File: src/rtl/dmem_axil_pkg.sv
// Shared types and constants for the data-memory AXI4-Lite bridge.
// Latency: none (package only).
// Backpressure: none (package only).
package dmem_axil_pkg;

  // Bridge FSM states
  typedef enum logic [2:0] {
    IDLE,
    RD_ADDR,
    RD_DATA,
    WR_REQ,
    WR_RESP,
    RESP
  } state_t;

  // AXI response codes
  localparam logic [1:0] OKAY   = 2'b00;
  localparam logic [1:0] EXOKAY = 2'b01;
  localparam logic [1:0] SLVERR = 2'b10;
  localparam logic [1:0] DECERR = 2'b11;

  // Data-memory window, shared with the core top
  localparam logic [31:0] DMEM_BASE_DEFAULT = 32'h8010_0000;
  localparam logic [31:0] DMEM_SIZE_DEFAULT = 32'h0001_0000;

endpackage

File: src/rtl/dmem_axil_bridge.sv
// Core data-memory port to AXI4-Lite master bridge, one access in flight.
// Latency: zero-wait load/store responds 3 cycles after request, window fault 1 cycle.
// Backpressure: core_stall holds the core; AXI valids stay up until their handshake.
module dmem_axil_bridge
  import dmem_axil_pkg::*;
#(
  parameter logic [31:0] DMEM_BASE = DMEM_BASE_DEFAULT,
  parameter logic [31:0] DMEM_SIZE = DMEM_SIZE_DEFAULT
) (
  input  logic        clk,
  input  logic        rst,
  // core request / response
  input  logic        req_valid,
  input  logic [31:0] req_addr,
  input  logic [31:0] req_wdata,
  input  logic [3:0]  req_wstrb,
  output logic        core_stall,
  output logic        resp_valid,
  output logic [31:0] resp_rdata,
  output logic        resp_err,
  // AXI4-Lite write address
  output logic [31:0] awaddr,
  output logic        awvalid,
  input  logic        awready,
  // AXI4-Lite write data
  output logic [31:0] wdata,
  output logic [3:0]  wstrb,
  output logic        wvalid,
  input  logic        wready,
  // AXI4-Lite write response
  input  logic [1:0]  bresp,
  input  logic        bvalid,
  output logic        bready,
  // AXI4-Lite read address
  output logic [31:0] araddr,
  output logic        arvalid,
  input  logic        arready,
  // AXI4-Lite read data
  input  logic [31:0] rdata,
  input  logic [1:0]  rresp,
  input  logic        rvalid,
  output logic        rready
);

  state_t      state;
  logic        aw_done;
  logic        w_done;
  logic [31:0] bus_addr;

  // 33-bit window compare so a window ending at 4 GiB does not wrap
  logic [32:0] addr_ext;
  logic [32:0] win_lo;
  logic [32:0] win_hi;
  logic        in_range;
  logic        aw_hs;
  logic        w_hs;

  assign addr_ext = {1'b0, req_addr};
  assign win_lo   = {1'b0, DMEM_BASE};
  assign win_hi   = {1'b0, DMEM_BASE} + {1'b0, DMEM_SIZE};
  assign in_range = (addr_ext >= win_lo) && (addr_ext < win_hi);

  assign aw_hs = awvalid && awready;
  assign w_hs  = wvalid && wready;

  // Reads and writes never overlap, so one address register serves both channels
  assign awaddr = bus_addr;
  assign araddr = bus_addr;

  // Stall while a request is pending; released in the response cycle
  assign core_stall = ((state != IDLE) || req_valid) && (state != RESP);

  // Bridge FSM with registered AXI and response outputs
  always_ff @(posedge clk or negedge rst) begin
    if (!rst) begin
      state      <= IDLE;
      aw_done    <= 1'b0;
      w_done     <= 1'b0;
      bus_addr   <= '0;
      wdata      <= '0;
      wstrb      <= '0;
      awvalid    <= 1'b0;
      wvalid     <= 1'b0;
      bready     <= 1'b0;
      arvalid    <= 1'b0;
      rready     <= 1'b0;
      resp_valid <= 1'b0;
      resp_rdata <= '0;
      resp_err   <= 1'b0;
    end else begin
      case (state)
        IDLE: begin
          if (req_valid) begin
            bus_addr <= {req_addr[31:2], 2'b00};
            wdata    <= req_wdata;
            wstrb    <= req_wstrb;
            if (!in_range) begin
              // window fault: answer immediately, no bus activity
              resp_valid <= 1'b1;
              resp_err   <= 1'b1;
              resp_rdata <= '0;
              state      <= RESP;
            end else if (req_wstrb == 4'b0000) begin
              arvalid <= 1'b1;
              state   <= RD_ADDR;
            end else begin
              awvalid <= 1'b1;
              wvalid  <= 1'b1;
              aw_done <= 1'b0;
              w_done  <= 1'b0;
              state   <= WR_REQ;
            end
          end
        end

        RD_ADDR: begin
          if (arready) begin
            arvalid <= 1'b0;
            rready  <= 1'b1;
            state   <= RD_DATA;
          end
        end

        RD_DATA: begin
          if (rvalid) begin
            rready     <= 1'b0;
            resp_err   <= (rresp != OKAY);
            resp_rdata <= (rresp != OKAY) ? 32'h0 : rdata;
            resp_valid <= 1'b1;
            state      <= RESP;
          end
        end

        WR_REQ: begin
          // AW and W complete independently, in either order or together
          if (aw_hs) begin
            awvalid <= 1'b0;
            aw_done <= 1'b1;
          end
          if (w_hs) begin
            wvalid <= 1'b0;
            w_done <= 1'b1;
          end
          if ((aw_done || aw_hs) && (w_done || w_hs)) begin
            aw_done <= 1'b0;
            w_done  <= 1'b0;
            bready  <= 1'b1;
            state   <= WR_RESP;
          end
        end

        WR_RESP: begin
          if (bvalid) begin
            bready     <= 1'b0;
            resp_err   <= (bresp != OKAY);
            resp_rdata <= '0;
            resp_valid <= 1'b1;
            state      <= RESP;
          end
        end

        RESP: begin
          resp_valid <= 1'b0;
          state      <= IDLE;
        end

        default: begin
          state <= IDLE;
        end
      endcase
    end
  end

endmodule

File: config.mk
export PLATFORM = asap7
export DESIGN_NAME = dmem_axil_bridge
export DESIGN_NICKNAME = d
export VERILOG_FILES = /design/src/rtl/dmem_axil_pkg.sv /design/src/rtl/dmem_axil_bridge.sv
export SDC_FILE = /design/constraint.sdc
export NUM_CORES = 1
export LEC_CHECK = 0
export BUFFER_PORTS_ARGS = -buffer_cell BUFx4_ASAP7_75t_R
export CORE_MARGIN = 2.5
export CORE_UTILIZATION = 35
export CORNER = TC
export DETAILED_ROUTE_END_ITERATION = 6
export PLACE_DENSITY_LB_ADDON = 0.12
export SYNTH_ARGS = -nofsm -noshare
export SYNTH_HDL_FRONTEND = slang
export SYNTH_SLANG_ARGS = --single-unit
export TNS_END_PERCENT = 30
File: constraint.sdc
# times in ps, capacitances in fF
create_clock -name clk -period 520 [get_ports clk]
set_input_delay 104 -clock clk [delete_from_list [all_inputs] [get_ports clk]]
set_output_delay 104 -clock clk [all_outputs]
set_load 2 [all_outputs]
Yosys cells after proc, flatten, opt, wreduce, memory -nomap -nowiden
Cells that the tools add are included.

operators by class
  magnitude comparators = 2
  equality and inequality tests = 19
  multiplexer cells = 49
  reduce and logical (&&, ||, !) cells = 30

operators with widths
  cell                  count
  $mux 32               5
  $pmux 32 s3           1
  $reduce_and 5->1      8
  $ge 32x32->1 const B  1
  $lt 32x32->1 const B  1
  $mux 1                26
  $ne 2x2->1 const B    11
  $mux 3                6
  $pmux 3 s5            1
  $pmux 1 s2            7
  $reduce_bool 2->1     6
  $ne 3x3->1 const B    3
  $eq 3x2->1 const B    2
  $eq 3x3->1 const B    2
  $reduce_and 3->1      2
  $reduce_bool 3->1     2
  $logic_and 1x1->1     5
  $logic_not 4->1       1
  $pmux 1 s4            1
  $reduce_bool 4->1     1
  $eq 3x1->1 const B    1
  $logic_not 3->1       1
  $logic_or 1x1->1      3
  $pmux 1 s3            1
  other kinds (2)       2

storage, ports and cells
  register bits = 110
  input bits = 112
  logic and storage cells = 114

Depth between registers and ports, before layout
Gate-level depths: netlist of run 1.

  depth in word-level cells = 5
  gate-level depth with buffers = 8
  mapped depth without buffers = 5

Worst setup path before layout of run 1
Ideal clock, no wire load.

  path kind = in2reg
  from = in req_addr[18]
  to = reg resp_rdata[0]
  data arrival time = 333.4 ps
  required time = 501.2 ps
  path slack = 167.9 ps
  stages on the path = 7
  path buffers = 2
  cell sequence = OR4x1 > OR5x1 > OR4x1 > BUFx6f > NAND3x2 > BUFx6f > AO21x2

between the ends
  word-level cells in the longest chain between the ends = 4

RTL lines
  what                                          RTL line                 text
  start: declaration                            dmem_axil_bridge.sv:14   input logic [31:0] req_addr,
  $ge 32x32->1 or $lt 32x32->1 (tied branches)  dmem_axil_bridge.sv:61   assign in_range = (addr_ext >= win_lo) && (addr_ext < win_hi);
  $logic_and 1x1->1 (*)                         dmem_axil_bridge.sv:61
  $ne 2x2->1 (no line) (*)                      -
  $reduce_and 5->1 (no line) (*)                -
  end signal: assignment                        dmem_axil_bridge.sv:128  resp_rdata <= (rresp != OKAY) ? 32'h0 : rdata;
  end: declaration                              dmem_axil_bridge.sv:19   output logic [31:0] resp_rdata,

Every way passes the cells marked *; elsewhere a longest branch is shown, timed or not.
A chain may end at the register's enable or synchronous reset.

Final worst setup path of run 1
  from = reg state[2]
  to = reg resp_rdata[14]

between the ends
  word-level cells in the longest chain between the ends = 3

RTL lines
  what                                                       RTL line                 text
  start: declaration                                         dmem_axil_bridge.sv:45   state_t state;
  start signal: assignment                                   dmem_axil_bridge.sv:76   state <= IDLE;
  start signal: assignment                                   dmem_axil_bridge.sv:102  state <= RESP;
  start signal: assignment                                   dmem_axil_bridge.sv:105  state <= RD_ADDR;
  $eq 3x2->1 (tied with other cells)                         dmem_axil_bridge.sv:91   case (state)
  $ne 2x2->1 (no line) or $reduce_bool 3->1 (tied branches)  -
  $reduce_and 5->1 (no line)                                 -

Several ways; a longest one is shown, not always the timed one.

==> flow_summary.ini, run 1 <==
[layout]
nNetsFinal = 1011
final_core_util_pct = 49.2
drive_gt1_share_pct = 38.6
area_growth_pct = 36.6
final_cell_area_sq_um = 111
diodes = 0

[worst_setup_path]
path_class = flip-flop to flip-flop
cpPeakStageDelay_ps = 99
cp.buffers_inverters = 1
crit_family = simple AND/OR/NAND/NOR gates
crit_slowest_cell = NAND3x2
worstSetupStartpointType = flip-flop
cp_cell_sequence = INVx1 > OR4x1 > OA211x2 > NAND3x2 > AO21x2
cp-end-kind = flip-flop
cp.arrival_ps = 518
crit_fanout = 36
crit_required_ps = 569

[floorplanning]
rows = 55
die_y_microns = 20.2
placeableCoreArea_sq_um = 225
initial_core_util_pct = 36.0
dieArea_sq_um = 408
num_io_pins = 252
die_width_microns = 20.2

[place]
post_dp_cell_area_sq_um = 109
port_buffers = 245
dp_hpwl_microns = 1890
routabilityCongestion = 0.529

[grt]
grt_max_degree = 77
grt_usage_pct = 7.08
overflow = 0
grt_pass1_vias = 6155
grt_pass1_wl_microns = 3630

[detailed_routing]
drcViolationCount = 0
wirelength_microns = 2470
antenna_left = 0
drt_pass1_iterations = 4
dr_wl_m4_microns = 333
avgRoutedWirePerCell_microns = 2.44
first_iter_violations = 163
viasPerCell = 6.47
wl_m2_microns = 793
dr_wl_m3_microns = 1020
vias = 6560

[clock_tree]
cts-resized-gates = 0
cts_buffers = 9
clock_sinks = 110
path_clk_slew_ps = 33
h-tree-depth = 3
max-clock-path-buffers = 2
cts_setup_buffers = 0
cts-root-buf = BUFx4
clk_latency_ps = 68
cts_tree = done
postCtsHoldBufs = 0

[sta]
fmax_mhz = 2130
rsz0062_at_grt = false
worst_pin_slew_ps = 221
finalHoldViolCount = 0
setup_viol = 0
slew_viol_final = 0
tns_ps = 0
min_period_over_period_pct = 90.2
min_period_ps = 469
slew_headroom_pct = 30.9
fin_skew_ps = 4.94

[synthesis]
postSynthCellCount = 600
synth-seq-cells = 110
ys_warn_count = 1
synth.distinct_cells = 29
netlist_area_sq_um = 80.9
syn_area_per_cell_sq_um = 0.135
ys_seq_area_share_pct = 51.5

[flow_run]
drv_cap = 0

[outcome]
status = completed

[power_and_ir_drop]
ir_drop_mv = 3.15
p_leak_nw = 88.7
power-per-cell-area_nw_per_um2 = 10800

[min_path]
hold_path.class = input pin to asynchronous set/reset pin
## cell families after synthesis
| group | share of synthesized area, % |
|---|---|
| DFF | 51.5 |
| other | 0.108 |
| AOI/OAI and AO/OA | 15.9 |
| buffers and inverters | 13.7 |
| and+or+nand+nor | 18.8 |
## metrics by stage
step	hold slack, ps	std cells	total power, mW	setup WS (ps)
after CTS	57.3	1014	1.21	56.7
after floorplan	56.2	712	0.847	168
after global placement	58.0	998	1.07	67.9
final	54.7	1014	1.20	51.2
after global routing	53.6	1014	1.25	34.9
after detailed placement	58.8	998	1.08	60.6
## path summary, 6_finish.rpt
kind                           from              to  slack [ps]  cells past startpoint
max                        state[2]  resp_rdata[14]          51                      5
min                             rst      araddr[21]          55                      1
max reg2reg                state[2]  resp_rdata[14]          51                      5
min reg2reg                resp_err        resp_err          56                      1
max in group asynchronous       rst  resp_rdata[27]         352                      2
min in group clk           resp_err        resp_err          56                      1
## area by class of cell
| cell class | instances | area, sq um |
|---|---|---|
| clock inverters | 5 | 0.496 |
| flip-flops and latches | 110 | 41.7 |
| well taps | 110 | 3.21 |
| multi-input cells | 296 | 28.1 |
| repair buffers | 253 | 25.8 |
| clock buffers | 11 | 1.30 |
| fillers | 1268 | 114 |
| inverters | 115 | 5.03 |
| tie cells | 114 | 4.99 |
## metal layers
metal,global-route usage [%],vias to the layer above,part of all wire (%)
M1,-,2402,-
M2,13.1,3521,32
M5,5.61,8,13
M3,12.1,450,41
M7,0,-,0
M6,0,6,0
M4,4.72,173,13
## cells in the mapped netlist
cell type / number / area [sq um]
NAND2x1: 4 / 0.350
AND3x1: 68 / 5.95
AO21x2: 29 / 2.96
INVx1: 115 / 5.03
OR2x2: 4 / 0.350
DFFASRHQNx1: 110 / 41.7
AO21x1: 79 / 6.91
AO32x1: 1 / 0.117
BUFx2: 68 / 4.96
TIEHIx1: 1 / 0.0437
AOI211x1: 1 / 0.175
OR5x1: 2 / 0.233
OA33x2: 1 / 0.146
AOI221x1: 1 / 0.204
BUFx3: 4 / 0.350
OR4x1: 6 / 0.612
AND4x1: 36 / 3.67
OA22x2: 1 / 0.146
TIELOx1: 1 / 0.0437
OR3x1: 8 / 0.700
OA211x2: 1 / 0.117
AOI21x1: 6 / 0.700
BUFx6f: 5 / 0.729
NOR2x1: 3 / 0.262
OA21x2: 10 / 1.02
NAND3x2: 1 / 0.292
OAI21x1: 1 / 0.117
AND2x2: 32 / 2.80
OA31x2: 1 / 0.219
## report_power, final
part / switching [mW] / internal [mW] / leakage [nW]
clock: 0.0875 / 0.0519 / 2.23
sequential: 0.0408 / 0.345 / 17.7
combinational: 0.346 / 0.328 / 68.8
## state kept, by name, summed over array words and instances, names as in the netlist
signal,cells
arvalid,1
w_done,1
rready,1
resp_rdata,32
bready,1
wdata,32
aw_done,1
araddr,30
wstrb,4
resp_err,1
state,3
wvalid,1
resp_valid,1
awvalid,1
## cell usage in the layout, fill, tap and decap left out, types with 2 or more instances in the layout
cell / synthesis / layout
AND2x2: 32 / 32
AND3x1: 68 / 68
AND4x1: 36 / 36
AO21x1: 79 / 79
AO21x2: 29 / 29
AOI21x1: 6 / 6
BUFx3: 4 / 7
BUFx4: 0 / 254
DFFASRHQNx1: 110 / 110
INVx1: 115 / 115
INVx5: 0 / 4
NAND2x1: 4 / 4
NOR2x1: 3 / 3
OA21x2: 10 / 10
OR2x2: 4 / 4
OR3x1: 8 / 8
OR4x1: 6 / 6
OR5x1: 2 / 2
TIEHIx1: 1 / 110
TIELOx1: 1 / 4
Power figures use the tool's default switching activity.
==> run 2: changes to the inputs <==
--- a/config.mk
+++ b/config.mk
@@ -6,6 +6,7 @@
 export NUM_CORES = 1
 export LEC_CHECK = 0
 export BUFFER_PORTS_ARGS = -buffer_cell BUFx4_ASAP7_75t_R
+export CORE_ASPECT_RATIO = 1.75
 export CORE_MARGIN = 2.5
 export CORE_UTILIZATION = 35
 export CORNER = TC
==> run 2 against run 1 <==
Against the previous run:
- combinational power is essentially flat
- clock skew is essentially flat
- die area grew 1.5%
- global-route usage grew 0.21 points
- worst setup slack gained 31 ps
==> flow_summary.ini, run 2 (synthesized netlist as in run 1, its figures left out) <==
[clock_tree]
clock_sinks = 110
cts_buffers = 9
cts-root-buf = BUFx4
cts-resized-gates = 0
path_clk_slew_ps = 32
cts_setup_buffers = 0
max-clock-path-buffers = 2
cts_tree = done
clk_latency_ps = 70
postCtsHoldBufs = 0
h-tree-depth = 3

[sta]
setup_viol = 0
min_period_ps = 438
min_period_over_period_pct = 84.2
fin_skew_ps = 4.91
finalHoldViolCount = 0
rsz0062_at_grt = false
tns_ps = 0
worst_pin_slew_ps = 284
slew_viol_final = 0
slew_headroom_pct = 11.2
fmax_mhz = 2280

[detailed_routing]
dr_wl_m3_microns = 1000
dr_wl_m4_microns = 449
vias = 6445
wirelength_microns = 2500
viasPerCell = 6.13
drt_pass1_iterations = 4
top_layer = M5
antenna_left = 0
avgRoutedWirePerCell_microns = 2.38
first_iter_violations = 183
wl_m2_microns = 820
drcViolationCount = 0

[floorplanning]
die_y_microns = 25.1
rows = 73
die_width_microns = 16.5
dieArea_sq_um = 414
initial_core_util_pct = 35.9
placeableCoreArea_sq_um = 226
num_io_pins = 252

[power_and_ir_drop]
ir_drop_mv = 3.08
p_leak_nw = 88.9
power-per-cell-area_nw_per_um2 = 10800

[outcome]
status = completed

[worst_setup_path]
cp.arrival_ps = 334
startpoint = state[0]
rr_worst_depth = 5
worstSetupStartpointType = flip-flop
path_class = flip-flop to output port
setup.worst_path.end = core_stall
reg2reg_to = resp_rdata[18]
crit_fanout = 18
cp-end-kind = output port
r2r_slack_ps = 116
crit_required_ps = 416
r2r-start = state[0]

[layout]
area_growth_pct = 38.1
final_core_util_pct = 49.5
nNetsFinal = 1012
fill_cells = 1248
layout_commonest_cell = BUFx4
diodes = 0
final_cell_mix = 254 x BUFx4, 115 x INVx1, 110 x DFFASRHQNx1, 110 x TIEHIx1, 79 x AO21x1
drive_gt1_share_pct = 38.7

[grt]
grt_usage_pct = 7.29
grt_max_degree = 89
grt_pass1_wl_microns = 3670
overflow = 0
grt_pass1_vias = 6038

[place]
dp_hpwl_microns = 1910
port_buffers = 245
routabilityCongestion = 0.533

[min_path]
hold_path.class = input pin to asynchronous set/reset pin

[flow_run]
drv_cap = 0
run 2: changes by cell type in the layout (fill, tap and decap cells not counted), sizes merged:
cell	delta
INV	-1
BUF	+2
run 2: final cells by class:
| class | count | area, sq um | area share [%] |
|---|---|---|---|
| flip-flops and latches | 110 | 41.7 | 37.3 |
| multi-input cells | 296 | 28.1 | 25.1 |
| repair buffers | 254 | 25.9 | 23.2 |
| inverters | 115 | 5.03 | 4.50 |
| tie cells | 114 | 4.99 | 4.46 |
| well taps | 146 | 4.26 | 3.81 |
| clock buffers | 12 | 1.47 | 1.32 |
| clock inverters | 4 | 0.335 | 0.300 |
run 2: layer usage:
| metal | vias to the layer above | track usage (%) |
|---|---|---|
| M5 | 0 | 4.70 |
| M3 | 443 | 11.9 |
| M7 | - | 0 |
| M1 | 2405 | - |
| M2 | 3451 | 13.7 |
| M4 | 146 | 6.46 |
| M6 | 0 | 0 |
run 2: how the worst min path moves through the flow:
stage,start,endpoint,slack [ps],depth (start not counted)
after floorplan,resp_err,resp_err,56,1
after global placement,arvalid,arvalid,59,1
after detailed placement,arvalid,arvalid,59,1
after CTS,req_wdata[31],wdata[31],53,2
after global routing,req_wdata[31],wdata[31],50,2
final,rst,resp_rdata[6],50,1
run 2: metrics by stage:
step                      setup slack, ps  total power [mW]  hold slack, ps  area, sq um  std cells
after floorplan                       168             0.847            56.2         85.8        712
after global placement               91.5              1.08            58.6          110       1035
after detailed placement             92.6              1.08            58.7          110       1035
after CTS                            75.2              1.22            53.4          112       1051
after global routing                 58.2              1.26            50.4          112       1051
final                                82.2              1.21            49.7          112       1051
run 2: worst max-delay path, cell delays in order, from the launching register on:
cell and delay (ps):
DFFASRHQNx1 122, INVx1 49, OR3x1 40, AO21x1 22, BUFx4 27
run 2: power breakdown:
| part | switching, mW | internal [mW] | total (mW) |
|---|---|---|---|
| Combinational | 0.342 | 0.332 | 0.675 |
| Clock | 0.0860 | 0.0559 | 0.142 |
| Sequential | 0.0442 | 0.345 | 0.389 |
| Total | 0.473 | 0.733 | 1.21 |
==> run 3: changes to the inputs <==
--- a/config.mk
+++ b/config.mk
@@ -5,6 +5,7 @@
 export SDC_FILE = /design/constraint.sdc
 export NUM_CORES = 1
 export LEC_CHECK = 0
+export ABC_AREA = 1
 export BUFFER_PORTS_ARGS = -buffer_cell BUFx4_ASAP7_75t_R
 export CORE_ASPECT_RATIO = 1.75
 export CORE_MARGIN = 2.5
==> constraint.sdc (replaced) <==
# times in ps, capacitances in fF
create_clock -name clk -period 350 [get_ports clk]
set_input_delay 70 -clock clk [delete_from_list [all_inputs] [get_ports clk]]
set_output_delay 70 -clock clk [all_outputs]
set_load 2 [all_outputs]
==> run 3 against run 2 <==
Against the previous run:
- clock skew rose by 0.26 ps
- critical path type unchanged
- via count grew 5.1%
- power is 110% higher
- largest cell class unchanged
- critical endpoint unchanged
- final cell count rose by 8.7%
- register-to-register slack got worse by 83 ps
- die area increased by 10%
- sequential share of layout area is 3.7 points lower
- clock power increased by 42%
- area after synthesis grew 13%
- critical path depth increased by 2
==> flow_summary.ini, run 3 <==
[detailed_routing]
drt_pass1_iterations = 4
wirelength_microns = 2670
first_iter_violations = 132
avgRoutedWirePerCell_microns = 2.34
viasPerCell = 5.93
drcViolationCount = 0
antenna_left = 0
vias = 6772

[sta]
setup_viol = 0
worst_pin_slew_ps = 204
finalHoldViolCount = 0
tns_ps = 0
min_period_over_period_pct = 94.5
holdWs_ps = 7.42
fmax_mhz = 3020
min_period_ps = 331
fin_skew_ps = 5.18
slew_viol_final = 0
slew_headroom_pct = 36.4
rsz0062_at_grt = false

[grt]
grt_pass1_wl_microns = 3950
overflow = 0
grt_usage_pct = 7.10
grt_max_degree = 63
grt_pass1_vias = 6465

[layout]
layout_commonest_cell = BUFx4
area_growth_pct = 35.0
final_cell_mix = 254 x BUFx4, 115 x INVx1, 110 x DFFASRHQNx1, 110 x TIEHIx1, 97 x AND3x1
diodes = 0
fill_cells = 1416
final_core_util_pct = 48.2
drive_gt1_share_pct = 34.4
nNetsFinal = 1094

[power_and_ir_drop]
ir_drop_mv = 5.49
power-per-cell-area_nw_per_um2 = 20400
p_leak_nw = 88.1

[place]
dp_hpwl_microns = 2090
routabilityCongestion = 0.528
port_buffers = 245

[worst_setup_path]
r2r_slack_ps = 33
startpoint = state[2]
rr_worst_depth = 9
worstSetupStartpointType = flip-flop
cp-end-kind = output port
cp.arrival_ps = 261
reg2reg_to = resp_rdata[0]
setup.worst_path.end = core_stall
crit_required_ps = 280
crit_fanout = 4
path_class = flip-flop to output port
r2r-start = state[0]

[clock_tree]
cts_tree = done
clock_sinks = 110
cts-resized-gates = 0
postCtsHoldBufs = 0
h-tree-depth = 3
max-clock-path-buffers = 2
clk_latency_ps = 70
cts_buffers = 9
path_clk_slew_ps = 32
cts-root-buf = BUFx4

[synthesis]
syn_area_per_cell_sq_um = 0.138
ys_seq_area_share_pct = 45.4
synth_area_leaders = DFFASRHQNx1 45%, AND3x1 9.2%, AO21x1 7.1%
netlist_area_sq_um = 91.8
synth-seq-cells = 110
async_flop_share_pct = 100
yosysMostFrequentCell = INVx1
synth.top_cell.area_share_pct = 45.4
ys.flop_type = DFFASRHQNx1
postSynthCellCount = 667
yosys-top-cells-count = 115 x INVx1, 110 x DFFASRHQNx1, 97 x AND3x1
ys_warn_count = 1
synth.distinct_cells = 27
yosysTopAreaCell = DFFASRHQNx1

[floorplanning]
rows = 78
die_width_microns = 17.2
initial_core_util_pct = 35.7
placeableCoreArea_sq_um = 257
num_io_pins = 252
dieArea_sq_um = 456
die_y_microns = 26.4

[min_path]
hold_path.class = input pin to asynchronous set/reset pin

[outcome]
status = completed

[flow_run]
drv_cap = 0
==> run 3: cell types whose count changed after synthesis, sizes merged, moves of 29 or more <==
cell   change
NOR2      +55
NOR3      +37
AND4      -36
AOI21     +36
AO21      -34
AND3      +29
==> run 3: report_power, final <==
part           internal [mW]  switching [mW]  total, mW
clock network         0.0770           0.124      0.201
registers              0.616          0.0558      0.672
logic                  0.729           0.921       1.65
total                   1.42            1.10       2.52
==> run 3: metrics by stage <==
| stage | setup WS [ps] | area (sq um) | power (mW) | std cells |
|---|---|---|---|---|
| 2_1_floorplan | 52.8 | 96.7 | 1.89 | 779 |
| 3_3_place_gp | 17.8 | 122 | 2.34 | 1120 |
| 3_5_place_dp | 15.2 | 122 | 2.34 | 1120 |
| 4_1_cts | 3.00 | 124 | 2.56 | 1140 |
| 5_1_grt | 4.38 | 124 | 2.64 | 1142 |
| 6_report | 19.1 | 124 | 2.52 | 1142 |
==> run 3: kinds of logic after synthesis <==
group,after synthesis,synth area share (%)
buffers and inverters,199,13.0
AO/OA/AOI/OAI,127,13.8
flip-flops,110,45.4
AND/OR/NAND/NOR,229,27.7
other,2,0.0953
==> run 3: cell type report <==
cell class	instances	area [sq um]	area share, %
flip-flops and latches	110	41.7	33.7
tie cells	114	4.99	4.02
multi-input cells	356	38.0	30.7
repair buffers	269	27.6	22.2
clock buffers	13	1.44	1.16
inverters	122	5.44	4.39
clock inverters	2	0.190	0.153
well taps	156	4.55	3.67
==> run 3: worst max-delay path: stages, from the launching register on <==
cell and delay (ps):
DFFASRHQNx1 67, BUFx3 26, NAND2x2 14, NOR2x2 17
INVx2 15, OA21x2 24, BUFx4 25
==> run 3: metal layers <==
metal / up-vias / routed length [microns] / GRT usage [%]
M4: 103 / 528 / 7.35
M6: 0 / 0 / 0
M7: - / 0 / 0
M1: 2585 / - / -
M5: 0 / 163 / 3.30
M2: 3657 / 878 / 12.9
M3: 427 / 1100 / 12.1
==> run 3: worst min path at each step <==
stage / depth (start not counted) / endpoint / slack [ps] / from
after floorplan: 0 / araddr[10] / 49 / rst
after global placement: 1 / arvalid / 58 / arvalid
after detailed placement: 1 / awvalid / 59 / awvalid
after CTS: 1 / resp_rdata[2] / 17 / rst
after global routing: 1 / resp_rdata[2] / 8 / rst
final: 1 / resp_rdata[5] / 7 / rst
==> run 3: repair_timing <==
item | 4_1_cts | 5_1_grt
endpoints found under the hold margin | 0 | 0
endpoints found under the setup margin | 1 | 1
setup buffers | 5 | 2
cloned | 0 | 0
pin swaps | 1 | 0
